[config.mk]
export PLATFORM = asap7
export DESIGN_NAME = muldiv_seq
export DESIGN_NICKNAME = d
export VERILOG_FILES = /design/src/rtl/muldiv_seq_pkg.sv /design/src/rtl/muldiv_seq.sv
export SDC_FILE = /design/constraint.sdc
export NUM_CORES = 1
export LEC_CHECK = 0
export BUFFER_PORTS_ARGS = -buffer_cell BUFx2_ASAP7_75t_R
export CORE_ASPECT_RATIO = 0.7
export CORE_MARGIN = 2
export CORE_UTILIZATION = 30
export CORNER = BC
export CTS_BUF_LIST = BUFx4_ASAP7_75t_R BUFx8_ASAP7_75t_R
export DETAILED_ROUTE_END_ITERATION = 6
export PLACE_DENSITY_LB_ADDON = 0.2
export SLEW_MARGIN = 20
export SYNTH_ARGS = -nofsm -noshare
export SYNTH_HDL_FRONTEND = slang
export SYNTH_SLANG_ARGS = --single-unit
[constraint.sdc]
# times in ps, capacitances in fF
create_clock -name clk -period 340 [get_ports clk]
set_clock_uncertainty 15 [all_clocks]
set_input_delay 68 -clock clk [delete_from_list [all_inputs] [get_ports clk]]
set_output_delay 68 -clock clk [all_outputs]
set_load 5 [all_outputs]
[src/rtl/muldiv_seq_pkg.sv]
// Shared definitions for the muldiv_seq sequencer: ALU opcodes, MD operation codes, FSM states.
package muldiv_seq_pkg;

    localparam logic [4:0] ALUOP_NOP  = 5'd0;
    localparam logic [4:0] ALUOP_ADDU = 5'd1;
    localparam logic [4:0] ALUOP_SUBU = 5'd2;

    // op[1] selects divide, op[0] selects unsigned
    localparam logic [1:0] MD_MULT  = 2'b00;
    localparam logic [1:0] MD_MULTU = 2'b01;
    localparam logic [1:0] MD_DIV   = 2'b10;
    localparam logic [1:0] MD_DIVU  = 2'b11;

    typedef enum logic [2:0] {
        StIdle,
        StPrep,
        StIter,
        StFixup,
        StDone
    } md_state_e;

    function automatic logic [31:0] abs32(input logic [31:0] v, input logic sgn);
        return (sgn && v[31]) ? (~v + 32'd1) : v;
    endfunction

endpackage

[src/rtl/muldiv_seq.sv]
// Multi-cycle MULT/MULTU/DIV/DIVU sequencer driving a shared external ALU; owns HI/LO.
// Optional MTHI/MTLO write ports are enabled by defining MULDIV_HILO_WR_EN.
module muldiv_seq
    import muldiv_seq_pkg::*;
#(
    parameter int unsigned WIDTH   = 32,
    parameter int unsigned ALUOP_W = 5
) (
    input  logic               clk,
    input  logic               rst,
    input  logic               start_i,
    input  logic [1:0]         op_i,
    input  logic [WIDTH-1:0]   a_i,
    input  logic [WIDTH-1:0]   b_i,
    output logic [WIDTH-1:0]   alu_a_o,
    output logic [WIDTH-1:0]   alu_b_o,
    output logic [ALUOP_W-1:0] alu_op_o,
    input  logic [WIDTH-1:0]   alu_c_i,
    output logic               busy_o,
    output logic               done_o,
`ifdef MULDIV_HILO_WR_EN
    input  logic               hi_we_i,
    input  logic               lo_we_i,
    input  logic [WIDTH-1:0]   wdata_i,
`endif
    output logic [WIDTH-1:0]   hi_o,
    output logic [WIDTH-1:0]   lo_o
);

    md_state_e         state_q;
    logic [1:0]        op_q;
    logic [WIDTH-1:0]  a_q, b_q;
    logic [WIDTH-1:0]  opnd_q;
    logic [WIDTH-1:0]  acc_hi_q, acc_lo_q;
    logic [4:0]        cnt_q;
    logic              neg_quo_q, neg_rem_q;
    logic [WIDTH-1:0]  hi_q, lo_q;
    logic              busy_q, done_q;

    logic              is_signed;
    logic [WIDTH-1:0]  a_abs, b_abs;
    logic              carry, take;
    logic [63:0]       prod, prod_neg;

    assign is_signed = ~op_q[0];
    assign a_abs     = abs32(a_q, is_signed);
    assign b_abs     = abs32(b_q, is_signed);
    assign prod      = {acc_hi_q, acc_lo_q};
    assign prod_neg  = ~prod + 64'd1;

    always_comb begin
        alu_a_o  = '0;
        alu_b_o  = '0;
        alu_op_o = ALUOP_W'(ALUOP_NOP);
        if (state_q == StIter) begin
            if (op_q[1]) begin
                alu_a_o  = {acc_hi_q[WIDTH-2:0], acc_lo_q[WIDTH-1]};
                alu_b_o  = opnd_q;
                alu_op_o = ALUOP_W'(ALUOP_SUBU);
            end else begin
                alu_a_o  = acc_hi_q;
                alu_b_o  = acc_lo_q[0] ? opnd_q : '0;
                alu_op_o = ALUOP_W'(ALUOP_ADDU);
            end
        end
    end

    // A 33-bit partial remainder whose top bit fell out of alu_a_o always exceeds the divisor
    assign carry = (alu_c_i < alu_a_o);
    assign take  = acc_hi_q[WIDTH-1] | (alu_a_o >= opnd_q);

    always_ff @(posedge clk) begin
        if (rst) begin
            state_q   <= StIdle;
            op_q      <= MD_MULT;
            a_q       <= '0;
            b_q       <= '0;
            opnd_q    <= '0;
            acc_hi_q  <= '0;
            acc_lo_q  <= '0;
            cnt_q     <= '0;
            neg_quo_q <= 1'b0;
            neg_rem_q <= 1'b0;
            hi_q      <= '0;
            lo_q      <= '0;
            busy_q    <= 1'b0;
            done_q    <= 1'b0;
        end else begin
`ifdef MULDIV_HILO_WR_EN
            if (state_q == StIdle || state_q == StDone) begin
                if (hi_we_i) hi_q <= wdata_i;
                if (lo_we_i) lo_q <= wdata_i;
            end
`endif
            case (state_q)
                StIdle, StDone: begin
                    done_q <= 1'b0;
                    if (start_i) begin
                        op_q    <= op_i;
                        a_q     <= a_i;
                        b_q     <= b_i;
                        busy_q  <= 1'b1;
                        state_q <= StPrep;
                    end else begin
                        state_q <= StIdle;
                    end
                end
                StPrep: begin
                    neg_quo_q <= is_signed & (a_q[WIDTH-1] ^ b_q[WIDTH-1]);
                    neg_rem_q <= is_signed & a_q[WIDTH-1];
                    acc_hi_q  <= '0;
                    cnt_q     <= '0;
                    if (op_q[1]) begin
                        acc_lo_q <= a_abs;
                        opnd_q   <= b_abs;
                        if (b_q == '0) begin
                            lo_q    <= '1;
                            hi_q    <= a_q;
                            busy_q  <= 1'b0;
                            done_q  <= 1'b1;
                            state_q <= StDone;
                        end else begin
                            state_q <= StIter;
                        end
                    end else begin
                        acc_lo_q <= b_abs;
                        opnd_q   <= a_abs;
                        state_q  <= StIter;
                    end
                end
                StIter: begin
                    if (op_q[1]) begin
                        acc_hi_q <= take ? alu_c_i : alu_a_o;
                        acc_lo_q <= {acc_lo_q[WIDTH-2:0], take};
                    end else begin
                        acc_hi_q <= {carry, alu_c_i[WIDTH-1:1]};
                        acc_lo_q <= {alu_c_i[0], acc_lo_q[WIDTH-1:1]};
                    end
                    cnt_q <= cnt_q + 5'd1;
                    if (cnt_q == 5'd31) state_q <= StFixup;
                end
                StFixup: begin
                    if (op_q[1]) begin
                        lo_q <= neg_quo_q ? (~acc_lo_q + 32'd1) : acc_lo_q;
                        hi_q <= neg_rem_q ? (~acc_hi_q + 32'd1) : acc_hi_q;
                    end else begin
                        {hi_q, lo_q} <= neg_quo_q ? prod_neg : prod;
                    end
                    busy_q  <= 1'b0;
                    done_q  <= 1'b1;
                    state_q <= StDone;
                end
                default: state_q <= StIdle;
            endcase
        end
    end

    assign busy_o = busy_q;
    assign done_o = done_q;
    assign hi_o   = hi_q;
    assign lo_o   = lo_q;

endmodule
==> results of run 1 <==
[state kept, by name, indices dropped and copies added (netlist names)]
name       count
a_q           32
acc_hi_q      32
acc_lo_q      32
b_q           32
busy_o         1
cnt_q          5
done_o         1
hi_o          32
lo_o          32
neg_quo_q      1
neg_rem_q      1
op_q           2
opnd_q        32
state_q        3
[metrics by stage]
stage / std cells / power [mW] / hold slack [ps] / utilization, % / setup WS (ps)
2_1_floorplan: 2113 / 2.34 / 24.0 / - / -0.0530
3_3_place_gp: 2647 / 2.64 / 25.6 / 34.6 / -14.0
3_5_place_dp: 2647 / 2.64 / 26.2 / 34.6 / -18.1
4_1_cts: 2731 / 3.61 / 0.191 / 36.1 / -8.29
5_1_grt: 2759 / 3.74 / 0.148 / 37.2 / -26.2
6_report: 2759 / 3.65 / 6.08 / 37.2 / -22.2
[worst max-delay path: cells and delay by family, from the launching register on]
kind	cells	cell delay (ps)
and+or+nand+nor	3	63
buffers and inverters	4	68
DFF	1	51
AOI/OAI and AO/OA	7	153
[cells in the mapped netlist, drive strengths merged, types with 2 or more instances]
master    n
AND2    122
AND3     86
AND4     37
AND5     21
AO21    234
AO22      4
AO221    62
AO222    34
AO32     43
AOI21    39
AOI211   21
AOI22     8
AOI221    6
BUF     178
DFFHQN  238
INV     211
MAJ      13
NAND2   150
NAND3    12
NOR2    122
NOR3      2
OA21     62
OA211   144
OA22      2
OA222     7
OAI21    20
OAI22     5
OR2      36
OR3      42
OR4       8
XNOR2   119
XOR2     20
[layer usage]
| metal | wire length [microns] | global-route usage, % | vias up |
|---|---|---|---|
| M1 | - | - | 8304 |
| M4 | 1320 | 4.58 | 240 |
| M2 | 4140 | 25.3 | 13100 |
| M5 | 274 | 1.35 | 4 |
| M7 | 0 | 0 | - |
| M3 | 3790 | 16.3 | 1855 |
| M6 | 1 | 0 | 0 |
[power by group]
part           total [mW]  internal [mW]  switching (mW)
Clock               0.961          0.550           0.411
Sequential           1.26           1.17          0.0915
Combinational        1.43          0.731           0.699
[cell type report]
type                            count  area share (%)
Clock inverter                      4          0.0845
Sequential cell                   238            22.4
Timing Repair Buffer              548            16.7
Tap cell                          223            2.09
Clock buffer                       47            2.37
Tie cell                            3          0.0423
Multi-Input combinational cell   1485            53.3
Inverter                          211            3.04
[what timing repair did]
action	4_1_cts	5_1_grt
pin swaps	8	12
hold buffers	22	2
cloned	2	6
hold endpoints to repair	22	2
resized for setup	72	179
setup endpoints to repair	87	108
setup buffers	9	22
[logic make-up (layout without fill, tap and decap cells)]
family,count (synthesis),after routing,synth area share [%]
buffers and inverters,389,810,9.23
AOI/OAI and AO/OA,693,693,31.2
adders and majority gates,13,13,0.668
xor gates and xnor gates,139,139,8.73
other,1,3,0.0171
and+or+nand+nor,638,640,22.9
DFF,238,238,27.2
[path summary, 6_finish.rpt]
kind | end | slack, ps | cells past startpoint
min reg2reg | hi_o[2]$_SDFFE_PP0P_ | 26 | 1
min | b_q[6]$_SDFFE_PP0P_ | 6 | 2
max reg2reg | acc_hi_q[16]$_SDFFE_PP0P_ | -22 | 14
max | acc_hi_q[16]$_SDFFE_PP0P_ | -22 | 14
[cell usage in the layout, fill, tap and decap left out, types with 20 or more instances in the layout]
cell,n
AO21x2,21
AOI21x1,39
BUFx2,212
NOR2x1,93
INVx1,200
AOI211x1,21
DFFHQNx1,236
AND3x1,82
AND2x2,116
OA21x2,62
NAND2x1,143
OR3x1,41
XNOR2x2,119
AND4x1,36
AO222x2,34
OA211x2,144
OR2x2,35
BUFx3,234
OAI21x1,20
AO32x1,43
XOR2x2,20
BUFx8,35
NOR2x2,29
BUFx6f,76
AO221x1,61
AO21x1,213
==> impl_metrics.env, run 1 <==
export IMPL_hp_start="b_i[6]"
export IMPL_setup_viol=68
export IMPL_r2r_start="op_q[1]$_SDFFE_PP0P_"
export IMPL_hold_class="in2reg"
export IMPL_vias=23500
export IMPL_cts_tree="done"
export IMPL_path_cells="BUFx3 -> BUFx6f -> BUFx6f -> NOR2x1 -> AO21x2 -> AO21x1 -> AND4x1 -> AND4x1 -> AO221x1 -> AO21x2 -> OAI21x1 -> BUFx4f -> AO32x1 -> AO222x2"
export IMPL_cts_max_path_buffers=3
export IMPL_clock_sinks=238
export IMPL_synth_main_ff_cell="DFFHQNx1"
export IMPL_dr_pass1_iters=6
export IMPL_dieArea_sq_mm=0.00110
export IMPL_fmax_ghz=2.76
export IMPL_grt_use_total_pct=9.69
export IMPL_core_region_area_sq_um=836
export IMPL_drt_iter0_markers=645
export IMPL_numCtsBuffers=28
export IMPL_post_route_period_util_pct=107
export IMPL_fin_crit_ps=362
export IMPL_startpoint_type="register"
export IMPL_multi_input_area_sq_um=166
export IMPL_worst_path_max_delay_cell="DFFHQNx3"
export IMPL_cp_startpoint="op_q[1]$_SDFFE_PP0P_"
export IMPL_criticalPathCategory="reg2reg"
export IMPL_row_count=89
export IMPL_synthTopCellsByArea="DFFHQNx1 27%, AO21x1 7.9%, XNOR2x2 7.5%"
export IMPL_vias_per_cell=8.53
export IMPL_setup_tns_ps=-898
export IMPL_irDropWorstVdd_uv=3850
export IMPL_drc=0
export IMPL_cts_root_buf="BUFx8"
export IMPL_required_ps=389
export IMPL_yosysTopAreaCell="DFFHQNx1"
export IMPL_regArea_sq_um=69.4
export IMPL_grt_pass1_wl_mm=13.1
export IMPL_drive_gt1_share_pct=48.9
export IMPL_finalMaxSlewViolations=0
export IMPL_layout_nets=2616
export IMPL_die_h_microns=28.4
export IMPL_power_density_mw_per_mm2=11800
export IMPL_yosys_warnings=1
export IMPL_grt_pass1_vias=19500
export IMPL_worstPathMaxFanout=15
export IMPL_area_growth_pct=21.6
export IMPL_yosysTopAreaCellShare_pct=27.2
export IMPL_fin_area_sq_um=311
export IMPL_maxCapViolCount=0
export IMPL_synth_seq_cells=238
export IMPL_globalplace_congestion=0.637
export IMPL_endpoint_kind="register"
export IMPL_fillCellCount=4095
export IMPL_rsz0062_at_grt="yes"
export IMPL_die_w_microns=38.9
export IMPL_final_hold_violation_count=0
export IMPL_ant_nets=0
export IMPL_drt_total_wl_mm=9.53
export IMPL_clkTransAtPathRegs_ps=13
export IMPL_p_leak_nw=231
export IMPL_initial_core_util_pct=30.6
export IMPL_diodes=0
export IMPL_synth_cells=2111
export IMPL_htreeDepth=1
export IMPL_placement_io_buffers=232
export IMPL_clkLatencyLatePin_ps=74
export IMPL_placed_cell_area_sq_um=289
export IMPL_overflow=0
export IMPL_routedWlPerCell_microns=3.45
export IMPL_ios=236
export IMPL_syn_avg_cell_area_sq_um=0.121
export IMPL_ys_seq_area_share_pct=27.2
export IMPL_synth_area_sq_um=255
export IMPL_max_slew_margin_pct=53.5
export IMPL_tightest_slew_ps=149
export IMPL_cp_arrival_ps=411
export IMPL_async_reset_ff_share_pct=0
export IMPL_setup_slack_ps=-22.2
export IMPL_status="complete, but fails checks"
export IMPL_hpwl_mm=7.48
export IMPL_max_stage_delay_ps=51
export IMPL_violations="negative setup slack"
export IMPL_ys_types=47
export IMPL_grt_max_degree=89
(Power assumes the default switching activity.)
==> run 2: changes to the inputs <==
--- a/config.mk
+++ b/config.mk
@@ -13,6 +13,7 @@
 export CTS_BUF_LIST = BUFx4_ASAP7_75t_R BUFx8_ASAP7_75t_R
 export DETAILED_ROUTE_END_ITERATION = 6
 export PLACE_DENSITY_LB_ADDON = 0.2
+export SETUP_SLACK_MARGIN = 10.0
 export SLEW_MARGIN = 20
 export SYNTH_ARGS = -nofsm -noshare
 export SYNTH_HDL_FRONTEND = slang
==> run 2 against run 1 <==
Compared with the run above:
- hold slack lost 0.72 ps
- non-clock buffer count grew 29
- critical endpoint is now acc_hi_q[10]$_SDFFE_PP0P_
- die area is the same
- cell count grew 1.1%
- critical path depth shrank 1
- clock power shrank 2.9%
- the flow still finishes with violations (negative setup slack)
==> impl_metrics.env, run 2 (synthesized netlist as in run 1, its figures left out) <==
export IMPL_cts_max_path_buffers=3
export IMPL_drt_iter0_markers=673
export IMPL_placed_cell_area_sq_um=289
export IMPL_required_ps=389
export IMPL_area_growth_pct=24.2
export IMPL_grt_max_degree=76
export IMPL_finalPower_mw=3.66
export IMPL_routedWlPerCell_microns=3.49
export IMPL_criticalPathCategory="reg2reg"
export IMPL_hold_class="in2reg"
export IMPL_core_region_area_sq_um=836
export IMPL_drive_gt1_share_pct=50.4
export IMPL_crit_path_end="acc_hi_q[10]$_SDFFE_PP0P_"
export IMPL_diodes=0
export IMPL_cts_tree="done"
export IMPL_r2r_slack_ps=-23
export IMPL_finalMaxSlewViolations=0
export IMPL_cts_root_buf="BUFx8"
export IMPL_startpoint_type="register"
export IMPL_max_stage_delay_ps=59
export IMPL_endpoint_kind="register"
export IMPL_die_w_microns=38.9
export IMPL_setup_slack_ps=-22.5
export IMPL_fillCellCount=4144
export IMPL_placement_io_buffers=232
export IMPL_worst_path_max_delay_cell="DFFHQNx3"
export IMPL_fin_crit_ps=363
export IMPL_grt_use_total_pct=10.0
export IMPL_violations="negative setup slack"
export IMPL_layout_nets=2646
export IMPL_worstPathMaxFanout=18
export IMPL_wl_m2_mm=4.20
export IMPL_dr_wl_m3_mm=3.85
export IMPL_rsz0062_at_grt="yes"
export IMPL_fmax_ghz=2.76
export IMPL_clkTransAtPathRegs_ps=13
export IMPL_drt_total_wl_mm=9.73
export IMPL_r2r_start="op_q[1]$_SDFFE_PP0P_"
export IMPL_max_slew_margin_pct=51.0
export IMPL_rr_worst_depth=13
export IMPL_tightest_slew_ps=157
export IMPL_hpwl_mm=7.46
export IMPL_clkLatencyLatePin_ps=68
export IMPL_cp_arrival_ps=411
export IMPL_maxCapViolCount=0
export IMPL_crit_top_cell="AO32x1"
export IMPL_final_common_cell="BUFx3"
export IMPL_numCtsBuffers=28
export IMPL_fin_area_sq_um=317
export IMPL_whs_ps=5.36
export IMPL_htreeDepth=1
export IMPL_irDropWorstVdd_uv=3390
export IMPL_vias_per_cell=8.52
export IMPL_vias=23800
export IMPL_status="complete, but fails checks"
export IMPL_dr_pass1_iters=5
export IMPL_row_count=89
export IMPL_overflow=0
export IMPL_power_density_mw_per_mm2=11500
export IMPL_ant_nets=0
export IMPL_grt_pass1_vias=19800
export IMPL_post_route_period_util_pct=107
export IMPL_dieArea_sq_mm=0.00110
export IMPL_clock_sinks=238
export IMPL_reg2reg_to="acc_hi_q[10]$_SDFFE_PP0P_"
export IMPL_final_hold_violation_count=0
export IMPL_path_cells="BUFx12f -> BUFx12f -> NOR2x1 -> AO21x2 -> AND2x4 -> AO32x1 -> AO32x1 -> AO221x1 -> AO21x2 -> BUFx6f -> AND2x2 -> AO32x1 -> AO222x2"
export IMPL_globalplace_congestion=0.617
export IMPL_final_cell_mix="240 x BUFx3, 236 x DFFHQNx1, 217 x AO21x1"
export IMPL_initial_core_util_pct=30.6
export IMPL_ios=236
export IMPL_setup_viol=72
export IMPL_p_leak_nw=238
export IMPL_cp_startpoint="op_q[1]$_SDFFE_PP0P_"
export IMPL_die_h_microns=28.4
export IMPL_grt_pass1_wl_mm=13.5
export IMPL_wl_m4_mm=1.38
export IMPL_drc=0
==> run 2: changes by cell type in the layout (fill, tap and decap cells not counted), sizes merged <==
cell  change
BUF      +27
INV       +2
AO21      +1
==> run 2: worst min-delay path by stage <==
stage / from / to / slack (ps) / cells past startpoint
6_report: a_i[21] / a_q[21]$_SDFFE_PP0P_ / 5 / 2
5_1_grt: a_i[21] / a_q[21]$_SDFFE_PP0P_ / 0.006 / 2
4_1_cts: a_i[23] / a_q[23]$_SDFFE_PP0P_ / 0.03 / 2
3_5_place_dp: hi_o[26]$_SDFFE_PP0P_ / hi_o[26]$_SDFFE_PP0P_ / 26 / 1
3_3_place_gp: hi_o[9]$_SDFFE_PP0P_ / hi_o[9]$_SDFFE_PP0P_ / 26 / 1
2_1_floorplan: hi_o[10]$_SDFFE_PP0P_ / hi_o[10]$_SDFFE_PP0P_ / 24 / 1
==> run 2: layout make-up <==
class                      instances  area, sq um  share of cell area [%]
multi-input combinational       1486          168                    53.1
sequential                       238         69.4                    21.9
timing repair buffer             577         55.9                    17.6
inverter                         211         9.43                    2.98
clock buffer                      45         6.85                    2.16
tap                              223         6.50                    2.05
clock inverter                     6        0.408                   0.129
tie                                3        0.131                  0.0414
==> run 2: power by group <==
group	switching, mW	leakage [nW]	internal [mW]
clock network	0.419	6.04	0.513
logic	0.710	193	0.748
registers	0.0976	38.9	1.17
==> run 2: per-layer routing <==
metal / up-vias / share of wire, % / global-route usage [%]
M7: - / 0 / 0
M6: 0 / 0 / 0
M5: 2 / 3.1 / 1.62
M4: 221 / 14 / 4.36
M3: 2000 / 40 / 16.6
M2: 13200 / 43 / 26.6
M1: 8366 / - / -
==> run 2: worst max-delay path, delay by kind of cell (launching register included) <==
family          cells  cell delay [ps]
simple gates        3               47
compound gates      7              169
buf+inv             3               54
flops               1               59
==> run 2: stage by stage <==
step           std cells  util (%)  setup WS [ps]  setup TNS [ps]
6_report            2789      37.9          -22.5            -929
5_1_grt             2789      37.9          -28.6           -1366
4_1_cts             2775      37.5          -13.7            -653
3_5_place_dp        2643      34.6          -20.0            -632
3_3_place_gp        2643      34.6          -17.2            -503
2_1_floorplan       2113         -           2.79               0
==> run 2: repair_timing <==
| item | in CTS | in global routing |
|---|---|---|
| pin swaps | 22 | 25 |
| hold buffers | 27 | 0 |
| hold endpoints to repair | 27 | 0 |
| setup buffers | 42 | 17 |
| resized for setup | 268 | 65 |
| setup endpoints to repair | 156 | 114 |
| cloned | 14 | 1 |
==> run 3: changes to the inputs <==
--- a/config.mk
+++ b/config.mk
@@ -6,12 +6,15 @@
 export NUM_CORES = 1
 export LEC_CHECK = 0
 export BUFFER_PORTS_ARGS = -buffer_cell BUFx2_ASAP7_75t_R
+export CELL_PAD_IN_SITES_DETAIL_PLACEMENT = 0
+export CELL_PAD_IN_SITES_GLOBAL_PLACEMENT = 1
 export CORE_ASPECT_RATIO = 0.7
 export CORE_MARGIN = 2
 export CORE_UTILIZATION = 30
 export CORNER = BC
 export CTS_BUF_LIST = BUFx4_ASAP7_75t_R BUFx8_ASAP7_75t_R
 export DETAILED_ROUTE_END_ITERATION = 6
+export GPL_TIMING_DRIVEN = 0
 export PLACE_DENSITY_LB_ADDON = 0.2
 export SETUP_SLACK_MARGIN = 10.0
 export SLEW_MARGIN = 20
==> run 3 against run 2 <==
Compared with the run above:
- the run still ends with negative setup slack unresolved
- worst setup slack worse by 20 ps
- routed wire length up 13%
- core utilization increased by 0.29 points
- first-iteration DRC count up 2.8%
- die area stayed put
- sequential power about the same
- final area is 0.77% higher
- critical path depth up 4
- global-route usage rose by 1.3 points
- clock-buffer cell count up 1
- sequential share of layout area is 0.076 points lower
- hold slack worse by 1.0 ps
==> impl_metrics.env, run 3 (synthesized netlist as in run 1, its figures left out) <==
export IMPL_status="complete, but fails checks"
export IMPL_violations="negative setup slack"
export IMPL_hpwl_mm=8.59
export IMPL_setup_viol=86
export IMPL_switchingPower_mw=1.29
export IMPL_wl_m2_mm=4.70
export IMPL_cts_tree="done"
export IMPL_overflow=0
export IMPL_clkLatencyLatePin_ps=71
export IMPL_crit_buf_inv=8
export IMPL_placement_io_buffers=232
export IMPL_criticalPathCategory="reg2reg"
export IMPL_p_int_mw=2.54
export IMPL_power_share_sequential_pct=33.8
export IMPL_max_stage_delay_ps=44
export IMPL_grt_pass1_wl_mm=14.7
export IMPL_setup_slack_ps=-42.5
export IMPL_dr_wl_m3_mm=4.30
export IMPL_worst_path_max_delay_cell="DFFHQNx1"
export IMPL_cts_root_buf="BUFx8"
export IMPL_endpoint_kind="register"
export IMPL_power_density_mw_per_mm2=12000
export IMPL_fin_area_sq_um=319
export IMPL_maxCapViolCount=0
export IMPL_wl_m4_mm=1.73
export IMPL_htreeDepth=1
export IMPL_regArea_sq_um=69.7
export IMPL_drt_total_wl_mm=11.0
export IMPL_final_cells=2779
export IMPL_finalPower_mw=3.83
export IMPL_p_leak_nw=241
export IMPL_max_slew_margin_pct=79.7
export IMPL_drc=0
export IMPL_vias=24600
export IMPL_grt_use_total_pct=11.3
export IMPL_routedWlPerCell_microns=3.96
export IMPL_placed_cell_area_sq_um=279
export IMPL_whs_ps=4.34
export IMPL_power_frac_comb_pct=40.2
export IMPL_finalMaxSlewViolations=0
export IMPL_post_route_period_util_pct=113
export IMPL_crit_family="compound AO/OA/AOI/OAI gates"
export IMPL_initial_core_util_pct=30.6
export IMPL_cp_arrival_ps=432
export IMPL_path_cells="INVx2 -> AND3x1 -> BUFx6f -> BUFx12f -> BUFx12f -> BUFx12f -> AO21x1 -> OA211x2 -> AND4x1 -> AO221x1 -> AO21x2 -> BUFx3 -> OAI21x1 -> BUFx6f -> BUFx12f -> AO32x1 -> AO222x2"
export IMPL_tightest_slew_ps=64.9
export IMPL_fmax_ghz=2.61
export IMPL_startpoint_type="register"
export IMPL_final_hold_violation_count=0
export IMPL_dieArea_sq_mm=0.00110
export IMPL_ios=236
export IMPL_irDropWorstVdd_uv=3570
export IMPL_layout_nets=2636
export IMPL_cts_max_path_buffers=3
export IMPL_placed_cells=2568
export IMPL_p_sw_share_pct=33.7
export IMPL_final_common_cell="BUFx2"
export IMPL_globalplace_congestion=0.639
export IMPL_diodes=0
export IMPL_preCtsSetupSlack_ps=-67.6
export IMPL_die_w_microns=38.9
export IMPL_final_cell_mix="308 x BUFx2, 215 x DFFHQNx1, 213 x AO21x1"
export IMPL_setup_tns_ps=-2674
export IMPL_multi_input_area_sq_um=168
export IMPL_grt_pass1_vias=20000
export IMPL_ant_nets=0
export IMPL_die_h_microns=28.4
export IMPL_p_clk_share_pct=25.9
export IMPL_drt_iter0_markers=692
export IMPL_required_ps=390
export IMPL_hold_class="in2reg"
export IMPL_rsz0062_at_grt="yes"
export IMPL_grt_max_degree=15
export IMPL_crit_top_cell="BUFx12f"
export IMPL_clkTransAtPathRegs_ps=13
export IMPL_worstPathMaxFanout=8
export IMPL_row_count=89
export IMPL_fillCellCount=4159
export IMPL_post_route_util_pct=38.2
export IMPL_core_region_area_sq_um=836
export IMPL_drive_gt1_share_pct=50.7
export IMPL_area_growth_pct=25.1
export IMPL_vias_per_cell=8.83
export IMPL_clock_sinks=238
export IMPL_numCtsBuffers=29
export IMPL_fin_crit_ps=383
export IMPL_dr_pass1_iters=5
-- run 3: power by group through the flow --
stage | sequential (mW) | combinational [mW] | clock, mW
final | 1.30 | 1.54 | 0.994
after global routing | 1.30 | 1.58 | 1.04
after CTS | 1.29 | 1.48 | 0.996
after detailed placement | 1.33 | 1.28 | 0
after global placement | 1.33 | 1.28 | 0
after floorplan | 1.29 | 1.05 | 0
-- run 3: what timing repair did --
action                                  4_1_cts  5_1_grt
gates cloned                                 12        4
pin swaps                                    52       48
setup buffers                                88       42
gates resized for setup                     379      107
hold endpoints to repair                     13        4
hold buffers                                 13        4
endpoints found under the setup margin      184      149
-- run 3: per-layer routing --
| layer | part of all wire, % | vias up | global-route usage (%) |
|---|---|---|---|
| M7 | 0 | - | 0 |
| M2 | 43 | 13700 | 29.1 |
| M1 | - | 8340 | - |
| M5 | 2.5 | 8 | 1.46 |
| M3 | 39 | 2280 | 18.7 |
| M6 | 0.018 | 0 | 0 |
| M4 | 16 | 273 | 6.06 |
-- run 3: area by class of cell --
type / instances / share of cell area [%]
multi-input combinational: 1483 / 52.5
sequential: 238 / 21.8
timing repair buffer: 393 / 12.1
buffer: 176 / 6.04
inverter: 211 / 2.98
clock buffer: 46 / 2.34
tap: 223 / 2.04
clock inverter: 6 / 0.146
tie: 3 / 0.0411
-- run 3: path summary, 6_finish.rpt --
| check | depth (start not counted) | from | end | slack, ps |
|---|---|---|---|---|
| setup / recovery | 17 | state_q[1]$_SDFFE_PP0P_ | acc_hi_q[14]$_SDFFE_PP0P_ | -43 |
| hold / removal | 2 | a_i[20] | a_q[20]$_SDFFE_PP0P_ | 4 |
| setup reg to reg | 17 | state_q[1]$_SDFFE_PP0P_ | acc_hi_q[14]$_SDFFE_PP0P_ | -43 |
| hold reg to reg | 1 | hi_o[2]$_SDFFE_PP0P_ | hi_o[2]$_SDFFE_PP0P_ | 26 |
